`src/rtl/fifo_rd_serializer.sv`:
```
// Pops words from a FIFO read port (1-cycle read latency) and streams them out
// bit-serially over a valid/ready handshake, counting completed words.
module fifo_rd_serializer #(
    parameter int DATA_WIDTH = 8,
    parameter bit LSB_FIRST  = 1'b0,
    parameter int CNT_WIDTH  = 16
) (
    input  logic                  clk,
    input  logic                  resetn,
    input  logic                  fifo_empty,
    input  logic [DATA_WIDTH-1:0] fifo_dout,
    output logic                  fifo_rd,
    input  logic                  ser_ready,
    output logic                  ser_valid,
    output logic                  ser_bit,
    output logic                  ser_last,
    output logic                  busy,
    output logic [CNT_WIDTH-1:0]  words_sent
);

    localparam int BW = $clog2(DATA_WIDTH);
    localparam logic [BW-1:0] LAST_IDX = BW'(DATA_WIDTH - 1);

    typedef enum logic [1:0] {
        IDLE  = 2'd0,
        LOAD  = 2'd1,
        SHIFT = 2'd2
    } state_t;

    state_t                state, state_nxt;
    logic [DATA_WIDTH-1:0] shreg;
    logic [BW-1:0]         bitcnt;
    logic [CNT_WIDTH-1:0]  cnt_q;
    logic                  is_last;
    logic                  xfer;

    assign is_last    = (bitcnt == LAST_IDX);
    assign xfer       = (state == SHIFT) && ser_ready;
    assign words_sent = cnt_q;

    always_ff @(posedge clk) begin
        if (!resetn) state <= IDLE;
        else         state <= state_nxt;
    end

    always_comb begin
        state_nxt = IDLE;
        case (state)
            IDLE:    state_nxt = fifo_empty ? IDLE : LOAD;
            LOAD:    state_nxt = SHIFT;
            SHIFT: begin
                if (xfer && is_last) state_nxt = fifo_empty ? IDLE : LOAD;
                else                 state_nxt = SHIFT;
            end
            default: state_nxt = IDLE;
        endcase
    end

    // Outputs forced to their reset values while resetn is low, even before
    // the first clock edge has cleared the state register.
    always_comb begin
        fifo_rd   = 1'b0;
        ser_valid = 1'b0;
        ser_bit   = 1'b0;
        ser_last  = 1'b0;
        busy      = 1'b0;
        if (resetn) begin
            case (state)
                IDLE: fifo_rd = !fifo_empty;
                LOAD: busy    = 1'b1;
                SHIFT: begin
                    busy      = 1'b1;
                    ser_valid = 1'b1;
                    ser_bit   = LSB_FIRST ? shreg[0] : shreg[DATA_WIDTH-1];
                    ser_last  = is_last;
                    fifo_rd   = ser_ready && is_last && !fifo_empty;
                end
                default: ;
            endcase
        end
    end

    always_ff @(posedge clk) begin
        if (!resetn) begin
            shreg  <= '0;
            bitcnt <= '0;
            cnt_q  <= '0;
        end else begin
            case (state)
                LOAD: begin
                    shreg  <= fifo_dout;
                    bitcnt <= '0;
                end
                SHIFT: begin
                    if (xfer) begin
                        if (!is_last) begin
                            shreg  <= LSB_FIRST ? {1'b0, shreg[DATA_WIDTH-1:1]}
                                                : {shreg[DATA_WIDTH-2:0], 1'b0};
                            bitcnt <= bitcnt + BW'(1);
                        end else begin
                            cnt_q <= cnt_q + CNT_WIDTH'(1);
                        end
                    end
                end
                default: ;
            endcase
        end
    end

endmodule

```
`config.mk`:
```
export PLATFORM = asap7
export DESIGN_NAME = fifo_rd_serializer
export DESIGN_NICKNAME = d
export VERILOG_FILES = /design/src/rtl/fifo_rd_serializer.sv
export SDC_FILE = /design/constraint.sdc
export NUM_CORES = 1
export LEC_CHECK = 0
export BUFFER_PORTS_ARGS = -buffer_cell BUFx2_ASAP7_75t_R
export CAP_MARGIN = 20
export CORE_ASPECT_RATIO = 0.9
export CORE_UTILIZATION = 45
export CORNER = WC
export CTS_CLUSTER_SIZE = 12
export DETAILED_ROUTE_END_ITERATION = 8
export GPL_TIMING_DRIVEN = 0
export HOLD_SLACK_MARGIN = 12.0
export PLACE_DENSITY = 0.78
export SLEW_MARGIN = 20
export SYNTH_ARGS = -nofsm -noshare
export SYNTH_HDL_FRONTEND = slang
export SYNTH_SLANG_ARGS = --single-unit
```
`constraint.sdc`:
```
# times in ps, capacitances in fF
create_clock -name clk -period 600 [get_ports clk]
set_clock_uncertainty 15 [all_clocks]
set_input_delay 120 -clock clk [delete_from_list [all_inputs] [get_ports clk]]
set_output_delay 120 -clock clk [all_outputs]
set_load 5 [all_outputs]
```
==> results of run 1 <==
## repair_timing
| item | CTS | global route |
|---|---|---|
| setup endpoints to repair | 1 | 1 |
| resized for setup | 1 | 1 |
| setup buffers | 1 | 3 |
## per-layer routing
metal	vias up	GRT usage [%]	routed length, um
M1	797	-	-
M2	994	14.4	188
M3	107	11.6	205
M4	27	2.84	40
M5	0	2.83	24
M6	0	0	0
M7	-	0	0
## cells in the final DEF, fill, tap and decap left out, drive strengths merged
cell    instances
OA31            2
AOI21           2
AO21           15
AND3           16
NAND3           2
NOR3            6
NAND2           1
NOR2            4
AND2           12
DFFHQN         29
OA21            5
OR3            18
AND4            4
XNOR2           1
INV            33
OA211          10
BUF            67
OAI22           1
AO22            1
OR4             5
OR2             3
OAI21           6
AND5            7
OR5             2
## cells by family after synthesis
group,after synthesis
compound gates,42
xor+xnor,1
buf+inv,58
flops,29
simple gates,80
## sequential cells by signal (all words and copies together), names as in the netlist
register,count
bitcnt,3
words_sent,16
shreg,8
state,2
## through the flow
step	setup WS, ps	hold slack [ps]	area (um2)	power (mW)
2_1_floorplan	124	72.4	25.0	0.0610
5_1_grt	1.11	58.2	29.6	0.0891
3_5_place_dp	58.7	78.5	28.7	0.0635
6_report	18.9	60.8	29.6	0.0868
3_3_place_gp	57.9	76.8	28.7	0.0634
4_1_cts	8.37	59.1	29.3	0.0869
## power by group
part	switching, mW	internal, mW
Combinational	0.00660	0.00712
Sequential	0.000690	0.0470
Clock	0.0147	0.0102
Total	0.0220	0.0644
## worst register-to-register path, stage delays in order (launching register included)
cell and delay, ps:
DFFHQNx1 94, BUFx2 48, OR3x1 51, AND4x2 34, BUFx3 41, NOR2x1 46
OA211x2 54, BUFx2 26
## layout make-up
cell class / instances / area [um2] / share of cell area [%]
tap: 50 / 1.46 / 4.93
sequential: 29 / 8.46 / 28.6
multi-input combinational: 123 / 12.8 / 43.3
timing repair buffer: 35 / 2.55 / 8.62
inverter: 33 / 1.44 / 4.88
buffer: 25 / 2.32 / 7.84
clock buffer: 7 / 0.554 / 1.87
## how the worst max path moves through the flow
stage / end / cells past startpoint / slack (ps)
3_5_place_dp: fifo_rd / 6 / 59
6_report: fifo_rd / 6 / 19
4_1_cts: fifo_rd / 6 / 8
2_1_floorplan: fifo_rd / 5 / 124
5_1_grt: fifo_rd / 6 / 1
3_3_place_gp: fifo_rd / 6 / 58
==> metrics.txt, run 1 <==
CP top delay family buffers and inverters; critical path's largest stage delay 100 ps; Worst Reg-to-Reg Cells 7; Post-Syn Area per Cell about 0.12 um2; fraction of layout cells with a size suffix above 1 between 40% and 50%; antenna viol nets, final 0; I/O Pins 33; Synth top cells by count 33 x INVx1, 29 x DFFHQNx1, 18 x BUFx2, 18 x OR3x1, 16 x AND3x1; synthesized flop and latch total 29; Final setup viols 0; Buf/Inv on CP 3; Area growth syn-to-layout 18.4%; routed length per instance approximately 1.5 um; hold crit path type primary input to register; Critical Path Start state[1]; Critical Path Source Type register; CP Class register to output pin; diode count 0; clock latency on the worst-skew pair about 74 ps; die width a little under 10 um; r2r setup slk approximately 170 ps; first-pass GRT wire length around 730 um; Adder-Cell Fraction of Synth Area 0%; Clock Root Buffer BUFx2; port bufs 31; Crit Path Max Fanout 10; Worst setup EP type output pin; CTS Buffer Depth 2; worst-margin pin slew approximately 130 ps; Pins Over Slew Limit 0; Die ar. about 90 um2; area leader, netlist DFFHQNx1; num rows 25; Synth async-reset ratio 0%; synthesized net count between 200 and 250; Total GRT Usage between 6 and 7%; main combinational cell family by area after synthesis simple AND/OR/NAND/NOR gates; Netlist cell types 29; Cells after DPL roughly 290; TNS Setup 0 ps; LEAKAGE 405 nW; clk sinks 29; # DRC 0; Hold Path Stages 3; DRT iter0 DRCs 39; Fmax approximately 1700 MHz; Core ar. roughly 52 um2; htree depth 2; Area contributors post-synth DFFHQNx1 34%, OR3x1 6.3%, INVx1 5.8%, AND3x1 5.6%, BUFx2 5.3%; largest net degree at the start of global routing 11; slowest CP cell DFFHQNx1; Post-CTS Hold Buffers 0; minimum clock period a little under 600 ps; register area share after synthesis between 30% and 40%; HPWL after DPL 342 um; final wirelength ~460 um; final hold viol count 0; Routability Congestion about 0.53; XOR/XNOR share of the synthesized area less than 1%; pwr/cell area roughly 2900 nW/um2; Max-Slew Margin vs Limit between 50 and 60%; Ys Warns 1; Main synth FF type DFFHQNx1; peak supply drop slightly above 0.0007 V; 1st-pass router iterations 3; status complete, no violations; RSZ-0062 raised after global routing false; worst path cell trace INVx1, AND4x1, BUFx4f, AO21x1, AND3x1, BUFx2; Max Cap Viol 0; Initial Utilization 47.6%; fraction of the mapped netlist area in simple logic gates between 30% and 40%; worst reg2reg path endpoint shreg[1]; cell with the most instances after synthesis INVx1; number of global-route vias before repair between 1.5k and 2k; total number of vias slightly below 2k; Post-Layout Cell Count 302; Worst-path clk slew ~43 ps; Mapped Cells between 200 and 250; crit path DAT between 400 and 500 ps; CP required approximately 470 ps; final core occ between 50 and 60%; fin nets approximately 260; complex-gate fraction of the synthesized area between 10% and 20%; worst hold path startpoint fifo_empty; CTS buffer count 5; Synth top area share about 34%; Die H just over 9 um; reg2reg start bitcnt[0]; fillers 303; CTS tree done; routed vias/inst about 6.4; part of the cycle the worst path needs 96.9%; Worst Hold End state[0]; total grt overflow 0; area of the mapped netlist ~25 um2
No activity file was read; power rests on OpenSTA's default activity.
==> run 2, diff against run 1 <==
--- a/config.mk
+++ b/config.mk
@@ -5,6 +5,7 @@
 export SDC_FILE = /design/constraint.sdc
 export NUM_CORES = 1
 export LEC_CHECK = 0
+export ABC_AREA = 1
 export BUFFER_PORTS_ARGS = -buffer_cell BUFx2_ASAP7_75t_R
 export CAP_MARGIN = 20
 export CORE_ASPECT_RATIO = 0.9
==> metrics.txt, run 2 <==
status complete, no violations; Logic pwr share 16.9% (+0.7 points); Internal 0.0645 mW (+0.22%); Sequential cell area 8.46 um2 (unchanged); Crit Path Max Fanout 10 (unchanged); P_sw 0.0232 mW (+5.3%); worst path cell trace INVx4, NAND3x2, NOR2x2, AO21x1, AND3x1, BUFx2; Worst-path clk slew 40 ps (-3 ps); synthesized flop and latch total 29 (unchanged); Max-Slew Margin vs Limit 68.9% (+9.4 points); reg2reg start state[1]; routed length per instance 1.36 um (-11%); Cells after DPL 287 (-1.4%); commonest cells after routing, fill and taps aside 42 x BUFx2, 29 x INVx1, 29 x DFFHQNx1, 24 x NOR2x1, 21 x NAND2x1; I/O Pins 33 (unchanged); Routability Congestion 0.522 (-1.6%); number of global-route vias before repair 1,649 (-3.3%); slowest CP cell DFFHQNx1; Post-Syn Area per Cell 0.122 um2 (+2.2%); Main synth FF type DFFHQNx1; Post-CTS Hold Buffers 0 (unchanged); Final setup viols 0 (unchanged); Ys Warns 1 (unchanged); Synth async-reset ratio 0% (unchanged); first-pass GRT wire length 685 um (-6.3%); RSZ-0062 raised after global routing false; Critical Path Start state[1]; fin nets 256 (-3.0%); area leader, netlist DFFHQNx1; Area growth syn-to-layout 17.2%; minimum clock period 580 ps (-0.816 ps); commonest non-fill, non-tap cell in the layout BUFx2; diode count 0 (unchanged); critical path's largest stage delay 121 ps (+21 ps); final hold viol count 0 (unchanged); Post-Layout Cell Count 295 (-2.3%); CTS resizes 0 (-1); fraction of layout cells with a size suffix above 1 38.0% (-2.5 points); Worst Reg-to-Reg Cells 8 (+1); Total GRT Usage 6.11% (-0.37 points); synthesized net count 218 (-1.8%); Buf/Inv on CP 2 (-1); fillers 300 (-0.99%); num rows 25 (unchanged); routed length on M2 175 um (-6.9%); pwr/cell area 3000 nW/um2 (+2.3%); number of flip-flops under the largest register name 16 (unchanged); Netlist cell types 24 (-17%); routed vias/inst 5.71 (-10%); HPWL after DPL 322 um (-5.9%); register area share after synthesis 33.8% (-0.099 points); Die H 9.08 um (+0.12%); CP top delay family simple AND/OR/NAND/NOR gates; Hold WS 61.2 ps (+0.439 ps); CP Class register to output pin; sequential share of power 54.6% (-0.5 points); placed cell area 28.8 um2 (+0.25%); M4 routed WL 29 um (-28%); pre-CTS WS 100 ps (+41.3 ps); TNS Setup 0 ps (unchanged); switch share 26.3% (+0.96 points); clk sinks 29 (unchanged); worst-margin pin slew 99.5 ps (-30.1 ps); part of the cycle the worst path needs 96.7% (-0.14 points); Synth top area share 33.8% (-0.099 points); Final WS setup 19.7 ps (+0.816 ps); clock latency on the worst-skew pair 73 ps (about the same); peak supply drop 0.000732 V (+3.3%); total grt overflow 0 (unchanged); largest net degree at the start of global routing 11 (unchanged); M3 Routed Length 174 um (-15%); Mapped Cells 206 (-1.9%); antenna viol nets, final 0 (unchanged); crit path DAT 445 ps (about the same); Core ar. 52.9 um2 (+0.69%); Synth top cells by count 29 x DFFHQNx1, 29 x INVx1, 24 x NOR2x1, 21 x NAND2x1, 19 x OA21x2; CTS buffer count 5 (unchanged); # DRC 0 (unchanged); 1st-pass router iterations 2 (-1); Initial Utilization 47.4% (-0.19 points); Setup crit end fifo_rd; Fmax 1720 MHz (+0.14%); CTS tree done; final wirelength 401 um (-13%); area of the mapped netlist 25.0 um2 (+0.29%); hold crit path type primary input to register; Die ar. 89.5 um2 (+0.24%); total number of vias 1,685 (-12%); htree depth 2 (unchanged); r2r setup slk 179 ps (+8 ps); CP required 465 ps (about the same); worst reg2reg path endpoint words_sent[10]; CTS Buffer Depth 2 (unchanged); Worst path depth 6 (unchanged); Worst setup EP type output pin; Clock Power Share 28.5% (-0.3 points); post-route cell area 29.3 um2 (-0.79%); LEAKAGE 363 nW (-10%); Clock Root Buffer BUFx2; Max Cap Viol 0 (unchanged); setup repair bufs after CTS 0 (-1); Critical Path Source Type register; die width 9.86 um (+0.12%); Pins Over Slew Limit 0 (unchanged); port bufs 31 (unchanged); DRT iter0 DRCs 9 (-77%); area of the multi-input gates 13.8 um2 (+8.0%); Area contributors post-synth DFFHQNx1 34%, AOI21x1 8.4%, NOR2x1 8.4%, OA21x2 7.7%, NAND2x1 7.3%
==> run 2: cell types whose count changed in the layout (fill, tap and decap cells not counted), moves of 5 or more <==
| cell | previous run | this run |
|---|---|---|
| AND2x2 | 12 | 5 |
| AND3x1 | 16 | 9 |
| AND5x1 | 7 | 0 |
| AO21x1 | 14 | 8 |
| AOI21x1 | 2 | 18 |
| BUFx2 | 58 | 42 |
| INVx2 | 0 | 5 |
| NAND2x1 | 1 | 21 |
| NOR2x1 | 4 | 24 |
| NOR3x1 | 6 | 0 |
| OA211x2 | 10 | 2 |
| OA21x2 | 5 | 19 |
| OR3x1 | 18 | 3 |
| OR4x1 | 5 | 0 |
==> run 2: worst min-delay path by stage <==
stage,from,to,slack (ps),cells past startpoint
after floorplan,bitcnt[1],bitcnt[1],62,1
after global placement,bitcnt[1],bitcnt[1],64,1
after detailed placement,bitcnt[1],bitcnt[1],66,1
after CTS,fifo_empty,state[0],59,3
after global routing,fifo_empty,state[0],58,3
final,fifo_empty,state[0],61,3
==> run 2: power groups by stage <==
| stage | logic (mW) | registers [mW] | clock network (mW) |
|---|---|---|---|
| 2_1_floorplan | 0.0125 | 0.0498 | 0 |
| 3_3_place_gp | 0.0148 | 0.0500 | 0 |
| 3_5_place_dp | 0.0149 | 0.0500 | 0 |
| 4_1_cts | 0.0149 | 0.0481 | 0.0256 |
| 5_1_grt | 0.0157 | 0.0482 | 0.0269 |
| 6_report | 0.0149 | 0.0481 | 0.0251 |
==> run 2: per-stage QoR <==
stage,utilization (%),total power [mW]
finish,55.5,0.0880
CTS,55.5,0.0886
global placement,54.4,0.0647
global route,55.5,0.0907
detailed placement,54.4,0.0649
floorplan,-,0.0624
==> run 2: routing by layer <==
metal  vias up  part of all wire, %  GRT usage (%)
M1         723                    -              -
M2         853                   44           13.9
M3          78                   43           10.9
M4          31                  7.2           2.12
M5           0                  5.5           3.10
M6           0                    0              0
M7           -                    0              0
==> run 2: cell families after synthesis <==
| family | synth area share [%] |
|---|---|
| AO/OA/AOI/OAI | 25.0 |
| flip-flops | 33.8 |
| buffers and inverters | 11.1 |
| AND/OR/NAND/NOR | 30.2 |
==> run 2: worst reg2reg max path, stage delays in order (launching register included) <==
cell and delay [ps]:
DFFHQNx1 122, INVx4 34, NAND3x2 41, NOR2x2 56
NAND2x2 46, NOR2x2 31, INVx2 20, OAI21x1 22
NOR2x2 17
==> run 2: area by class of cell <==
class                           count  area share [%]
Timing Repair Buffer               31            7.70
Clock buffer                        8            1.99
Tap cell                           50            4.97
Inverter                           35            5.61
Sequential cell                    29            28.8
Multi-Input combinational cell    132            47.1
Buffer                             10            3.83
==> run 3, diff against run 2 <==
--- a/config.mk
+++ b/config.mk
@@ -7,8 +7,7 @@
 export LEC_CHECK = 0
 export ABC_AREA = 1
 export BUFFER_PORTS_ARGS = -buffer_cell BUFx2_ASAP7_75t_R
-export CAP_MARGIN = 20
-export CORE_ASPECT_RATIO = 0.9
+export CORE_ASPECT_RATIO = 0.5
 export CORE_UTILIZATION = 45
 export CORNER = WC
 export CTS_CLUSTER_SIZE = 12
==> metrics.txt, run 3 (synthesis results as in run 2) <==
Clock Root Buffer BUFx2; fraction of layout cells with a size suffix above 1 38.2% (+0.25 points); hold crit path type primary input to register; Max Cap Viol 0 (unchanged); Critical Path Source Type register; HPWL after DPL 323 um (+0.40%); final wirelength 408 um (+1.7%); Worst setup EP type output pin; DRT iter0 DRCs 24 (+15); status complete, no violations; port bufs 31 (unchanged); antenna viol nets, final 0 (unchanged); Post-CTS Hold Buffers 0 (unchanged); routed length per instance 1.44 um (+5.7%); Fmax 1750 MHz (+1.4%); die width 12.6 um (+27%); CTS buffer count 5 (unchanged); Clock Power Share 28.1% (-0.4 points); clk sinks 29 (unchanged); fin nets 258 (+0.78%); number of flip-flops under the largest register name 16 (unchanged); LEAKAGE 366 nW (+0.65%); CP required 465 ps (about the same); total number of vias 1,711 (+1.5%); diode count 0 (unchanged); Internal 0.0645 mW (about the same); routed vias/inst 6.02 (+5.5%); P_sw 0.0230 mW (-0.79%); commonest non-fill, non-tap cell in the layout BUFx2; peak supply drop 0.00155 V (+110%); commonest cells after routing, fill and taps aside 42 x BUFx2, 29 x INVx1, 29 x DFFHQNx1, 24 x NOR2x1, 21 x NAND2x1; CTS resizes 0 (unchanged); I/O Pins 33 (unchanged); Initial Utilization 46.6% (-0.78 points); switch share 26.1% (-0.17 points); Final setup viols 0 (unchanged); Crit Path Max Fanout 10 (unchanged); RSZ-0062 raised after global routing false; # DRC 0 (unchanged); Pins Over Slew Limit 0 (unchanged); crit path DAT 437 ps (-8 ps); sequential share of power 54.6% (about the same); part of the cycle the worst path needs 95.4% (-1.3 points); clock latency on the worst-skew pair 73 ps (about the same); first-pass GRT wire length 682 um (-0.44%); Area growth syn-to-layout 16.2%; Core ar. 53.7 um2 (+1.7%); Worst Reg-to-Reg Cells 8 (unchanged); Routability Congestion 0.524 (+0.31%); CTS tree done; worst-margin pin slew 98.6 ps (-0.877 ps); 1st-pass router iterations 2 (unchanged); CTS Buffer Depth 2 (unchanged); Worst-path clk slew 41 ps (about the same); number of global-route vias before repair 1,724 (+4.5%); total grt overflow 0 (unchanged); Total GRT Usage 5.74% (-0.37 points); TNS Setup 0 ps (unchanged); final hold viol count 0 (unchanged); pwr/cell area 3020 nW/um2 (+0.65%); final core occ 54.2% (-1.4 points); CP Class register to output pin; setup repair bufs after CTS 0 (unchanged); minimum clock period 572 ps (-7.93 ps); Hold Path Stages 3 (unchanged); Tot Pwr 0.0879 mW (-0.15%); Logic pwr share 17.3% (+0.4 points); largest net degree at the start of global routing 11 (unchanged); Die ar. 91.3 um2 (+2.0%); num rows 19 (-24%); Max-Slew Margin vs Limit 69.2% (+0.27 points); Die H 7.28 um (-20%); htree depth 2 (unchanged)
run 3: cell types whose count changed in the layout (fill, tap and decap cells not counted):
cell and change:
BUFx4f +1
run 3: final timing paths:
check                                start              to  slack [ps]
worst max-delay path             bitcnt[0]         fifo_rd          28
worst min-delay path            fifo_empty        state[0]          62
worst max register to register    state[1]  words_sent[12]         186
worst min register to register   bitcnt[1]       bitcnt[1]          65
run 3: power groups by stage:
stage,combinational [mW],clock [mW],sequential [mW]
4_1_cts,0.0149,0.0254,0.0481
2_1_floorplan,0.0125,0,0.0498
3_5_place_dp,0.0149,0,0.0500
3_3_place_gp,0.0148,0,0.0499
5_1_grt,0.0159,0.0271,0.0481
6_report,0.0152,0.0247,0.0480
run 3: worst max-delay path, stage by stage, from the launching register on:
cell and delay [ps]:
DFFHQNx1 102, NOR2x1 45, NAND2x2 32, NOR2x2 56, AO21x1 46, AND3x1 38, BUFx2 42
run 3: layout make-up:
class,count,area (um2)
inverters,35,1.65
plain buffers,10,1.12
multi-input cells,132,13.8
well taps,38,1.11
repair buffers,33,2.41
clock buffers,7,0.554
fillers,283,24.6
flip-flops and latches,29,8.46
run 3: stage by stage:
stage / hold WS (ps) / cells / worst slack (ps) / cell area (um2)
2_1_floorplan: 62.1 / 206 / 142 / 25.0
3_3_place_gp: 64.2 / 275 / 103 / 28.4
3_5_place_dp: 65.6 / 275 / 102 / 28.4
4_1_cts: 58.3 / 282 / 19.1 / 29.0
5_1_grt: 54.8 / 284 / 9.28 / 29.1
6_report: 61.7 / 284 / 27.6 / 29.1
run 3: per-layer routing:
layer / wire [um] / GRT usage [%] / up-vias / part of all wire, %
M1: - / - / 726 / -
M2: 161 / 11.3 / 885 / 39
M3: 198 / 11.9 / 71 / 49
M4: 25 / 2.26 / 29 / 6.1
M5: 22 / 2.64 / 0 / 5.4
M6: 0 / 0 / 0 / 0
M7: 0 / 0 / - / 0
